[src/rtl/rx_wb_capture_if.sv]
// Wideband sample-read bus plus the sample-RAM write port, as seen by rx_wb_capture.
// The master is the capture sequencer; the slave is the receiver/RAM side.
interface rx_wb_capture_if #(
    parameter int unsigned AW = 16
);
    logic          rx_avail_wb;
    logic [15:0]   rx_dout;
    logic          rd_getI;
    logic          rd_getQ;
    logic          rd_getWB;
    logic          ram_we;
    logic [AW-1:0] ram_waddr;
    logic [15:0]   ram_wdata;

    modport master (
        input  rx_avail_wb,
        input  rx_dout,
        output rd_getI,
        output rd_getQ,
        output rd_getWB,
        output ram_we,
        output ram_waddr,
        output ram_wdata
    );

    modport slave (
        output rx_avail_wb,
        output rx_dout,
        input  rd_getI,
        input  rd_getQ,
        input  rd_getWB,
        input  ram_we,
        input  ram_waddr,
        input  ram_wdata
    );
endinterface

[src/rtl/rx_wb_capture.sv]
// Capture sequencer: reads I, Q and packed-MSB words per wideband strobe into a ping-pong RAM.
// Define RX_WB_CAPTURE_HDR_EN to prefix each half with a 3-word header.
module rx_wb_capture #(
    parameter int unsigned NSAMP = 512,
    parameter int unsigned AW    = 16
) (
    input  logic             adc_clk,
    input  logic             reset,
    input  logic             enable,
    rx_wb_capture_if.master  bus,
    output logic [1:0]       buf_rdy,
    input  logic             cpu_ack,
    input  logic             ack_half,
    output logic [15:0]      ovfl_cnt,
    output logic [2:0]       didx_o,
    output logic [15:0]      waddr_o,
    output logic [15:0]      count_o
);
    localparam int unsigned CW = (NSAMP > 1) ? $clog2(NSAMP) : 1;
`ifdef RX_WB_CAPTURE_HDR_EN
    localparam int unsigned SPP = NSAMP - 1;
`else
    localparam int unsigned SPP = NSAMP;
`endif
    localparam logic [CW-1:0] LastCount = CW'(SPP - 1);
    localparam logic [AW-1:0] LastAddr  = AW'(6 * NSAMP - 1);

    typedef enum logic [2:0] {
        StIdle, StRdI, StRdQ, StRdX, StHdr0, StHdr1, StHdr2
    } state_e;

    state_e        state_q, state_d;
    logic          half_q, half_d;
    logic [CW-1:0] count_q, count_d;
    logic [AW-1:0] wptr_q, wptr_d;
    logic [1:0]    buf_rdy_q, buf_rdy_d;
    logic [15:0]   ovfl_q, ovfl_d;
    logic          sel_i_q, sel_i_d;
    logic          sel_q_q, sel_q_d;
    logic          sel_wb_q, sel_wb_d;
    logic          we_q, we_d;
    logic [AW-1:0] waddr_q, waddr_d;
    logic [15:0]   wdata_q, wdata_d;
`ifdef RX_WB_CAPTURE_HDR_EN
    logic          hdr_pend_q, hdr_pend_d;
    logic [15:0]   hdr_ovfl_q, hdr_ovfl_d;
`endif

    logic          avail;
    logic          accept;
    logic          wr;
    logic [15:0]   wr_data;

    always_comb begin
        avail  = bus.rx_avail_wb && enable;
        accept = avail && (state_q == StIdle) && !buf_rdy_q[half_q];

        state_d   = state_q;
        half_d    = half_q;
        count_d   = count_q;
        wptr_d    = wptr_q;
        buf_rdy_d = buf_rdy_q;
        ovfl_d    = ovfl_q;
        we_d      = 1'b0;
        waddr_d   = waddr_q;
        wdata_d   = wdata_q;
        wr        = 1'b0;
        wr_data   = bus.rx_dout;
`ifdef RX_WB_CAPTURE_HDR_EN
        hdr_pend_d = hdr_pend_q;
        hdr_ovfl_d = hdr_ovfl_q;
`endif

        // Clear first so a completing fill of the same half overrides the ack.
        if (cpu_ack) begin
            buf_rdy_d[ack_half] = 1'b0;
        end
        if (avail && !accept && (ovfl_q != 16'hFFFF)) begin
            ovfl_d = ovfl_q + 16'd1;
        end

        case (state_q)
            StIdle: begin
                if (accept) begin
`ifdef RX_WB_CAPTURE_HDR_EN
                    if (hdr_pend_q) begin
                        state_d    = StHdr0;
                        hdr_pend_d = 1'b0;
                        hdr_ovfl_d = ovfl_q;
                    end else begin
                        state_d = StRdI;
                    end
`else
                    state_d = StRdI;
`endif
                end
            end
            StRdI: begin
                state_d = StRdQ;
                wr      = 1'b1;
            end
            StRdQ: begin
                state_d = StRdX;
                wr      = 1'b1;
            end
            StRdX: begin
                state_d = StIdle;
                wr      = 1'b1;
                if (count_q == LastCount) begin
                    buf_rdy_d[half_q] = 1'b1;
                    half_d            = ~half_q;
                    count_d           = '0;
`ifdef RX_WB_CAPTURE_HDR_EN
                    hdr_pend_d        = 1'b1;
`endif
                end else begin
                    count_d = count_q + CW'(1);
                end
            end
`ifdef RX_WB_CAPTURE_HDR_EN
            StHdr0: begin
                state_d = StHdr1;
                wr      = 1'b1;
                wr_data = 16'hC0DE;
            end
            StHdr1: begin
                state_d = StHdr2;
                wr      = 1'b1;
                wr_data = {15'd0, half_q};
            end
            StHdr2: begin
                state_d = StRdI;
                wr      = 1'b1;
                wr_data = hdr_ovfl_q;
            end
`endif
            default: state_d = StIdle;
        endcase

        // The write pointer walks both halves linearly and wraps at the end of half 1.
        if (wr) begin
            we_d    = 1'b1;
            waddr_d = wptr_q;
            wdata_d = wr_data;
            wptr_d  = (wptr_q == LastAddr) ? '0 : wptr_q + AW'(1);
        end

        sel_i_d  = (state_d == StRdI);
        sel_q_d  = (state_d == StRdQ);
        sel_wb_d = (state_d == StRdI) || (state_d == StRdQ) || (state_d == StRdX);
    end

    always_ff @(posedge adc_clk) begin
        if (reset) begin
            state_q    <= StIdle;
            half_q     <= 1'b0;
            count_q    <= '0;
            wptr_q     <= '0;
            buf_rdy_q  <= 2'b00;
            ovfl_q     <= 16'd0;
            sel_i_q    <= 1'b0;
            sel_q_q    <= 1'b0;
            sel_wb_q   <= 1'b0;
            we_q       <= 1'b0;
            waddr_q    <= '0;
            wdata_q    <= 16'd0;
`ifdef RX_WB_CAPTURE_HDR_EN
            hdr_pend_q <= 1'b1;
            hdr_ovfl_q <= 16'd0;
`endif
        end else begin
            state_q    <= state_d;
            half_q     <= half_d;
            count_q    <= count_d;
            wptr_q     <= wptr_d;
            buf_rdy_q  <= buf_rdy_d;
            ovfl_q     <= ovfl_d;
            sel_i_q    <= sel_i_d;
            sel_q_q    <= sel_q_d;
            sel_wb_q   <= sel_wb_d;
            we_q       <= we_d;
            waddr_q    <= waddr_d;
            wdata_q    <= wdata_d;
`ifdef RX_WB_CAPTURE_HDR_EN
            hdr_pend_q <= hdr_pend_d;
            hdr_ovfl_q <= hdr_ovfl_d;
`endif
        end
    end

    always_comb begin
        case (state_q)
            StRdI:   didx_o = 3'd0;
            StRdQ:   didx_o = 3'd1;
            StRdX:   didx_o = 3'd2;
`ifdef RX_WB_CAPTURE_HDR_EN
            StHdr0:  didx_o = 3'd3;
            StHdr1:  didx_o = 3'd4;
            StHdr2:  didx_o = 3'd5;
`endif
            default: didx_o = 3'd7;
        endcase
    end

    assign bus.rd_getI   = sel_i_q;
    assign bus.rd_getQ   = sel_q_q;
    assign bus.rd_getWB  = sel_wb_q;
    assign bus.ram_we    = we_q;
    assign bus.ram_waddr = waddr_q;
    assign bus.ram_wdata = wdata_q;
    assign buf_rdy       = buf_rdy_q;
    assign ovfl_cnt      = ovfl_q;
    assign waddr_o       = 16'(waddr_q);
    assign count_o       = 16'(count_q);
endmodule

[src/flat_wrapper.sv]
// flat-port wrapper written by rule: the top's interface ports become plain ports
module rx_wb_capture_flat 
#(
    parameter int unsigned NSAMP = 512,
    parameter int unsigned AW    = 16
)
  (adc_clk, reset, enable, buf_rdy, cpu_ack, ack_half, ovfl_cnt, didx_o, waddr_o, count_o, bus_rx_avail_wb, bus_rx_dout, bus_rd_getI, bus_rd_getQ, bus_rd_getWB, bus_ram_we, bus_ram_waddr, bus_ram_wdata);
  rx_wb_capture_if #(.AW(AW)) bus_i ();
  input  logic adc_clk;
  input  logic reset;
  input  logic enable;
  output logic [1:0] buf_rdy;
  input  logic cpu_ack;
  input  logic ack_half;
  output logic [15:0] ovfl_cnt;
  output logic [2:0] didx_o;
  output logic [15:0] waddr_o;
  output logic [15:0] count_o;
  input wire logic [$bits(bus_i.rx_avail_wb)-1:0] bus_rx_avail_wb;
  input wire logic [$bits(bus_i.rx_dout)-1:0] bus_rx_dout;
  output wire logic [$bits(bus_i.rd_getI)-1:0] bus_rd_getI;
  output wire logic [$bits(bus_i.rd_getQ)-1:0] bus_rd_getQ;
  output wire logic [$bits(bus_i.rd_getWB)-1:0] bus_rd_getWB;
  output wire logic [$bits(bus_i.ram_we)-1:0] bus_ram_we;
  output wire logic [$bits(bus_i.ram_waddr)-1:0] bus_ram_waddr;
  output wire logic [$bits(bus_i.ram_wdata)-1:0] bus_ram_wdata;
  assign bus_i.rx_avail_wb = bus_rx_avail_wb;
  assign bus_i.rx_dout = bus_rx_dout;
  assign bus_rd_getI = bus_i.rd_getI;
  assign bus_rd_getQ = bus_i.rd_getQ;
  assign bus_rd_getWB = bus_i.rd_getWB;
  assign bus_ram_we = bus_i.ram_we;
  assign bus_ram_waddr = bus_i.ram_waddr;
  assign bus_ram_wdata = bus_i.ram_wdata;
  rx_wb_capture #(.NSAMP(NSAMP), .AW(AW)) u_core (.adc_clk(adc_clk), .reset(reset), .enable(enable), .bus(bus_i), .buf_rdy(buf_rdy), .cpu_ack(cpu_ack), .ack_half(ack_half), .ovfl_cnt(ovfl_cnt), .didx_o(didx_o), .waddr_o(waddr_o), .count_o(count_o));
endmodule
[config.mk]
export PLATFORM = asap7
export DESIGN_NAME = rx_wb_capture_flat
export DESIGN_NICKNAME = d
export VERILOG_FILES = /design/src/rtl/rx_wb_capture_if.sv /design/src/rtl/rx_wb_capture.sv /design/src/flat_wrapper.sv
export SDC_FILE = /design/constraint.sdc
export NUM_CORES = 1
export LEC_CHECK = 0
export BUFFER_PORTS_ARGS = -buffer_cell BUFx2_ASAP7_75t_R
export CAP_MARGIN = 20
export CORE_AREA = 1 1 11.2 11.4
export CORNER = WC
export CTS_BUF_LIST = BUFx4_ASAP7_75t_R
export CTS_CLUSTER_SIZE = 30
export DETAILED_ROUTE_END_ITERATION = 12
export DIE_AREA = 0 0 12.2 12.4
export GPL_TIMING_DRIVEN = 1
export PLACE_DENSITY = 0.85
export SLEW_MARGIN = 30
export SYNTH_ARGS = -nofsm -noshare
export SYNTH_HDL_FRONTEND = slang
export SYNTH_SLANG_ARGS = --single-unit
export TNS_END_PERCENT = 100
[constraint.sdc]
# times in ps, capacitances in fF
create_clock -name adc_clk -period 596 [get_ports adc_clk]
set_clock_uncertainty 15 [all_clocks]
set_input_delay 89.4 -clock adc_clk [delete_from_list [all_inputs] [get_ports adc_clk]]
set_output_delay 89.4 -clock adc_clk [all_outputs]
set_load 0.5 [all_outputs]
# ---- After elaboration in Yosys (flattened, before gate mapping)
# Cells that the tools add are included.
dict set report op_classes {
  reduce_logical 14
  n_lt_le_gt_ge 4
  n_eq_ne 9
  n_mux 16
  addsub 3
  bitwise_logic 4
}
# cell n
set op_table {}
lappend op_table {{16-bit by 1-bit adder with 16-bit output, second input constant} 2}
lappend op_table {{3-bit case mux with 3 select lines} 2}
lappend op_table {{16-bit by 12-bit equality test with 1-bit output, second input constant} 1}
lappend op_table {{16-bit 2-to-1 mux} 1}
lappend op_table {{16-bit != test, second input constant} 1}
lappend op_table {{3-bit by 2-bit equality test with 1-bit output, second input constant} 4}
lappend op_table {{9-bit by 1-bit adder with 9-bit output, second input constant} 1}
lappend op_table {{9-bit equality test, second input constant} 1}
lappend op_table {{9-bit 2-to-1 mux} 1}
lappend op_table {{1-bit logical AND} 7}
lappend op_table {{3-bit by 1-bit equality test with 1-bit output, second input constant} 2}
lappend op_table {{1-bit 2-to-1 mux} 6}
lappend op_table {{2-bit 2-to-1 mux} 3}
lappend op_table {{1-bit by 2-bit less-than comparator with 1-bit output, second input constant} 2}
lappend op_table {{3-bit zero test} 1}
lappend op_table {{3-bit 2-to-1 mux} 1}
lappend op_table {{3-bit OR reduction} 1}
lappend op_table {{2-bit bitwise AND} 1}
lappend op_table {{1-bit demux with 1-bit select} 2}
lappend op_table {{1-bit greater-or-equal comparator, second input constant} 2}
lappend op_table {{1-bit zero test} 2}
lappend op_table {{1-bit logical OR} 2}
lappend op_table {{2-bit inverter} 1}
lappend op_table {{2-bit bitwise OR} 1}
lappend op_table {{other kinds (2)} 2}
dict set report totals {
  inputBits 22
  wordCells 62
  out_inout_bits 89
  regBits 83
}

# ---- Longest topological paths before layout
# Gate-level depths: netlist of the first run.
dict set report depth {
  depth_word 10
  mapped_depth 8
  mapped_depth_nobuf 5
}

# ---- Worst setup path before layout of the first run
# OpenSTA, ideal clock, no wires.
dict set report synth_path {
  path_kind {register -> register}
  startpoint {register u_core.state_q[1]}
  endpoint {register u_core.buf_rdy_q[0], in the netlist u_core.buf_rdy[0]}
  path_buffers 0
  path_stages_with_launch 6
  period_less_slack_ps 468.7
  t_required_ps 551.0
  t_arrival_ps 423.6
  setup_time_ps 30.0
  path_slack_ps 127.3
  path_cell_list {DFFHQNx1 > OR5x1 > OR4x1 > OR4x1 > OA21x2 > NOR2x2}
}
dict set report synth_via {
  elab_chain_cells 2
}
# element line
set synth_lines {}
lappend synth_lines {{start, declared} rx_wb_capture.sv:32} ;# state_e state_q, state_d;
lappend synth_lines {{start signal, assigned} rx_wb_capture.sv:155} ;# state_q <= StIdle;
lappend synth_lines {{start signal, assigned} rx_wb_capture.sv:172} ;# state_q <= state_d;
lappend synth_lines {{3-bit by 2-bit equality test with 1-bit output} rx_wb_capture.sv:82} ;# case (state_q)
lappend synth_lines {{2-bit 2-to-1 mux} rx_wb_capture.sv:82}
lappend synth_lines {{end signal, assigned} rx_wb_capture.sv:176} ;# buf_rdy_q <= buf_rdy_d;
lappend synth_lines {{end, declared} rx_wb_capture.sv:36} ;# logic [1:0] buf_rdy_q, buf_rdy_d;
# Every way passes these cells.
# A chain may end at the register's enable or synchronous reset.

# ---- Worst setup path in the final report of the first run
dict set report layout_path {
  startpoint {register u_core.state_q[0]}
  endpoint {register u_core.ovfl_q[13], in the netlist u_core.ovfl_cnt[13]}
}
dict set report layout_via {
  elab_chain_cells 6
}
# element line
set layout_lines {}
lappend layout_lines {{3-bit zero test} rx_wb_capture.sv:56} ;# accept = avail && (state_q == StIdle) && !buf_rdy_q[half_q];
lappend layout_lines {{1-bit logical AND (2 in series)} rx_wb_capture.sv:56}
lappend layout_lines {{1-bit zero test} rx_wb_capture.sv:78} ;# if (avail && !accept && (ovfl_q != 16'hFFFF)) begin
lappend layout_lines {{1-bit logical AND (2 in series)} rx_wb_capture.sv:78}
lappend layout_lines {{end signal, assigned} rx_wb_capture.sv:177} ;# ovfl_q <= ovfl_d;
lappend layout_lines {{end, declared} rx_wb_capture.sv:37} ;# logic [15:0] ovfl_q, ovfl_d;
# Every way passes these cells.

==> impl_metrics.csv, run 1 <==
group,metric,value,unit
power,powerDensity,4480,mW/mm^2
logic_synthesis,synth_top_cells_by_area,"DFFHQNx1, BUFx2, OA211x2, INVx1, NAND2x1",
sta,fin_setup_tns,0,ps
logic_synthesis,yosys.area.top_type_share,42.3,%
logic_synthesis,async_flop_share,0,%
critical_path,critical_path_class,"register to register",
routing,antenna_left,0,
routing,via_per_inst,6.44,
clock_tree,cts_setup_buffers,0,
critical_path,start_kind,"register",
clock_tree,clkTransAtPathRegs,43,ps
clock_tree,cts-buffers-inserted,9,
floorplan,die_h,12.4,microns
logic_synthesis,synth_cell_types,33,
status,status,"finished clean",
logic_synthesis,synth_top_area_cell,"DFFHQNx1",
sta,fin_crit_sh,86.3,%
layout,area_delta_synth_final,10.6,%
critical_path,cp-end-kind,"register",
clock_tree,tritoncts,"built",
sta,max_freq,1940,MHz
logic_synthesis,synth_flop_cell,"DFFHQNx1",
logic_synthesis,syn_area_per_cell,0.123,sq um
floorplan,die_area,151,sq um
power,peakVddDrop,0.00181,V
clock_tree,insertion_delay,95,ps
grt,grt_pass1_vias,3648,
routing,drc_errors,0,
critical_path,cp_max_fo,52,
critical_path,cp.required,671,ps
routing,dr.pass1.iters,3,
sta,setup_viol,0,
placement,place_hpwl,738,microns
floorplan,rows,38,
floorplan,dieWidth,12.2,microns
clock_tree,cts_buffer_depth,2,
sta,worstMarginPinSlew,211,ps
logic_synthesis,synth_cells,461,
routing,vias,3782,
routing,totalWireLength,974,microns
hold_path,hold_class,"primary input to register",
floorplan,start_util,54.3,%
floorplan,ioPinCount,111,
layout,final_core_util,60.1,%
clock_tree,htreeDepth,3,
sta,relSlewSlack,34.0,%
floorplan,core-area,104,sq um
logic_synthesis,synth_area,56.6,sq um
sta,final_max_slew_viol_count,0,
logic_synthesis,ys_top_cells_by_count,"DFFHQNx1, BUFx2, INVx1",
placement,dpl_cell_area,61.1,sq um
layout,finalNetCount,529,
logic_synthesis,ys_seq_area_share,42.3,%
critical_path,crit_arrival,589,ps
grt,grt_pass1_wl,1580,microns
layout,design_area,62.6,sq um
job,cap_violations,0,
placement,gp_congestion,0.537,
layout,diodes,0,
layout,drive_gt1_share,40.1,%
logic_synthesis,synth_seq_cells,82,
placement,io_buffers,103,
sta,hold_viol,0,
logic_synthesis,synth_warnings,1,
grt,grt_max_degree,53,
power,leakage,822,nW
clock_tree,cts_root_buffer,"BUFx4",
routing,drtIter0Drc,93,
power,power.total,0.000280,W
hold_path,hold_depth,2,
sta,grt_setup_unrepaired,"no",
clock_tree,holdBufCountCts,0,
critical_path,r2r_cells,6,
grt,globalRouteTotalUtil,7.83,%
logic_synthesis,synth.most_common_cell,"DFFHQNx1",
routing,wl_per_cell,1.66,microns
clock_tree,cts_resized,0,
clock_tree,cts_sinks,82,
grt,grt-ovfl-total,0,
sta,fin_crit,515,ps
layer usage:
metal  up-vias  part of all wire, %  wire (microns)  GRT usage [%]
M2        1946                   36             349           15.7
M3         227                   48             469           15.8
M6           0                    0               0              0
M4          71                  9.9              96           3.16
M1        1538                    -               -              -
M7           -                    0               0              0
M5           0                  6.1              59           3.71
critical path, stage by stage (launching register included):
cell	delay, ps
DFFHQNx1	95
BUFx2	81
NAND2x2	41
BUFx3	105
OA211x2	83
XNOR2x2	56
AND2x2	29
cells by family (layout without fill, tap and decap cells):
kind of cell	Yosys count	after routing	synth area share, %
compound gates	89	89	18.0
xor+xnor	8	8	2.29
buf+inv	152	196	16.1
flops	82	82	42.3
other cells	1	7	0.0773
simple gates	129	129	21.3
flip-flops by register name (all words and copies together) (netlist names):
name                  cells
u_core.buf_rdy            2
u_core.bus.ram_waddr     16
u_core.bus.ram_wdata     16
u_core.bus.ram_we         1
u_core.bus.rd_getI        1
u_core.bus.rd_getQ        1
u_core.bus.rd_getWB       1
u_core.count_q            9
u_core.half_q             1
u_core.ovfl_cnt          16
u_core.state_q            2
u_core.wptr_q            16
per-stage QoR:
step / hold slack (ps) / std cells / setup WS [ps]
2_1_floorplan: 65.8 / 467 / 127
3_3_place_gp: 69.3 / 572 / 94.3
3_5_place_dp: 70.2 / 572 / 86.2
4_1_cts: 26.3 / 587 / 80.5
5_1_grt: 22.9 / 587 / 65.7
6_report: 28.9 / 587 / 81.4
where the power goes:
| group | total, W | internal, W | switching (W) | leakage [nW] |
|---|---|---|---|---|
| clock | 0.0000706 | 0.0000255 | 0.0000451 | 23.3 |
| combinational | 0.0000593 | 0.0000307 | 0.0000280 | 585 |
| sequential | 0.000150 | 0.000146 | 0.00000377 | 214 |
| total | 0.000280 | 0.000202 | 0.0000769 | 822 |
worst paths after layout:
| kind | end | slack [ps] | from |
|---|---|---|---|
| hold / removal | u_core.bus.rd_getI | 29 | bus_rx_avail_wb |
| setup / recovery | u_core.ovfl_cnt[13] | 81 | u_core.state_q[0] |
| hold reg to reg | u_core.ovfl_cnt[11] | 71 | u_core.ovfl_cnt[11] |
| setup reg to reg | u_core.ovfl_cnt[13] | 81 | u_core.state_q[0] |
area by class of cell:
cell class	instances	area (sq um)
repair buffers	109	7.98
inverters	72	3.18
clock buffers	9	0.919
well taps	76	2.22
multi-input cells	226	23.5
clock inverters	6	0.525
tie cells	7	0.306
fillers	528	41.6
flip-flops and latches	82	23.9
placed cells by master, fill, tap and decap left out, types with 4 or more instances in the layout:
cell      Yosys  layout
AND2x2       10      10
AND3x1       25      25
AO21x1       27      27
AOI21x1       5       5
BUFx2        76     107
BUFx4         0       9
DFFHQNx1     82      82
INVx1        71      70
NAND2x1      34      34
NOR2x1        7       7
OA211x2      38      38
OAI21x1       9       9
OR2x2        13      13
OR3x1        14      14
OR4x1        12      12
OR5x1         4       4
TIELOx1       1       7
XNOR2x2       6       6
No activity file was read; power rests on OpenSTA's default activity.
==> run 2, diff against run 1 <==
- clock period: 596 -> 590 ps (I/O delays scaled with it)
==> impl_metrics.csv, run 2 (synthesis results as in run 1) <==
group,metric,value,unit
floorplan,dieWidth,12.2,microns
power,peakVddDrop,0.00187,V
power,p_sw,0.0000759,W
grt,grt-ovfl-total,0,
floorplan,start_util,54.3,%
routing,drc_errors,0,
power,clockPowerShare,25.2,%
grt,globalRouteTotalUtil,7.89,%
clock_tree,cts_resized,0,
clock_tree,cts-buffers-inserted,9,
critical_path,cp.required,650,ps
job,cap_violations,0,
clock_tree,insertion_delay,93,ps
floorplan,die_area,151,sq um
sta,worstMarginPinSlew,142,ps
floorplan,core-area,104,sq um
grt,grt_pass1_vias,3688,
routing,antenna_left,0,
layout,drive_gt1_share,40.6,%
routing,drtIter0Drc,55,
power,sequentialPowerShare,53.0,%
critical_path,crit_arrival,549,ps
layout,diodes,0,
sta,setup_viol,0,
power,combPwrFrac,21.9,%
power,p_int,0.000210,W
layout,area_delta_synth_final,11.8,%
sta,grt_setup_unrepaired,"no",
critical_path,cp-end-kind,"register",
sta,hold_viol,0,
sta,fin_crit_sh,82.8,%
clock_tree,cts_setup_buffers,0,
layout,finalNetCount,532,
power,powerDensity,4530,mW/mm^2
sta,fin_setup_tns,0,ps
sta,max_freq,2050,MHz
routing,via_per_inst,6.30,
sta,fin_crit,489,ps
power,leakage,841,nW
layout,final_core_util,60.7,%
grt,grt_max_degree,53,
clock_tree,clkTransAtPathRegs,37,ps
critical_path,start_kind,"register",
floorplan,ioPinCount,111,
grt,grt_pass1_wl,1590,microns
clock_tree,cts_sinks,82,
clock_tree,cts_buffer_depth,2,
sta,holdWs,27.4,ps
routing,vias,3726,
placement,io_buffers,103,
floorplan,rows,38,
clock_tree,htreeDepth,3,
critical_path,critical_path_class,"register to register",
clock_tree,holdBufCountCts,0,
placement,gp_congestion,0.538,
status,status,"finished clean",
routing,totalWireLength,970,microns
clock_tree,tritoncts,"built",
sta,relSlewSlack,55.6,%
critical_path,cp_max_fo,12,
floorplan,die_h,12.4,microns
layout,final_common_cell,"BUFx2",
clock_tree,cts_root_buffer,"BUFx4",
power,power.total,0.000287,W
routing,dr.pass1.iters,3,
sta,final_max_slew_viol_count,0,
power,swShare,26.5,%
hold_path,hold_class,"primary input to register",
routing,wl_per_cell,1.64,microns
layout,mostFrequentLayoutCells,"BUFx2, DFFHQNx1, INVx1",
placement,place_hpwl,739,microns
==> run 2: cell types whose count changed in the layout (fill, tap and decap cells not counted) <==
cell     delta
BUFx4       +2
INVx6       -1
INVx3       +1
INVx5       -1
BUFx2       +1
BUFx12f     +2
==> run 2: power groups by stage <==
stage               combinational (W)  clock (W)  sequential [W]
finish                      0.0000627  0.0000721        0.000152
global route                0.0000666  0.0000776        0.000152
CTS                         0.0000607  0.0000734        0.000152
detailed placement          0.0000603          0        0.000157
global placement            0.0000598          0        0.000157
floorplan                   0.0000524          0        0.000157
==> run 2: path summary, 6_finish.rpt <==
check / from / end / slack [ps] / cells past startpoint
max: u_core.ovfl_cnt[2] / u_core.ovfl_cnt[6] / 101 / 5
min: bus_rx_avail_wb / u_core.bus.rd_getI / 27 / 2
max reg2reg: u_core.ovfl_cnt[2] / u_core.ovfl_cnt[6] / 101 / 5
min reg2reg: u_core.ovfl_cnt[11] / u_core.ovfl_cnt[11] / 72 / 1
==> run 2: layer usage <==
layer / global-route usage (%) / wire length [microns] / vias to the layer above
M5: 4.04 / 67 / 0
M2: 16.0 / 356 / 1908
M7: 0 / 0 / -
M4: 3.08 / 89 / 67
M1: - / - / 1546
M6: 0 / 0 / 0
M3: 15.7 / 456 / 205
==> run 2: through the flow <==
| step | cell area [sq um] | cells | setup WS, ps |
|---|---|---|---|
| floorplan | 56.8 | 467 | 121 |
| global placement | 61.2 | 573 | 106 |
| detailed placement | 61.2 | 573 | 99.7 |
| CTS | 62.7 | 589 | 94.8 |
| global route | 63.2 | 591 | 86.3 |
| finish | 63.2 | 591 | 101 |
==> run 2: area by class of cell <==
class                           instances  area (sq um)
Fill cell                             548          40.9
Sequential cell                        82          23.9
Multi-Input combinational cell        226          23.5
Timing Repair Buffer                  112          8.57
Inverter                               72          3.18
Tap cell                               76          2.22
Clock buffer                           11          1.12
Clock inverter                          5         0.379
Tie cell                                7         0.306
==> run 2: critical path: stages, from the launching register on <==
cell      delay (ps)
DFFHQNx1         103
OR5x1            120
NOR2x2            41
AO221x1          104
OR4x1             51
AND3x1            36
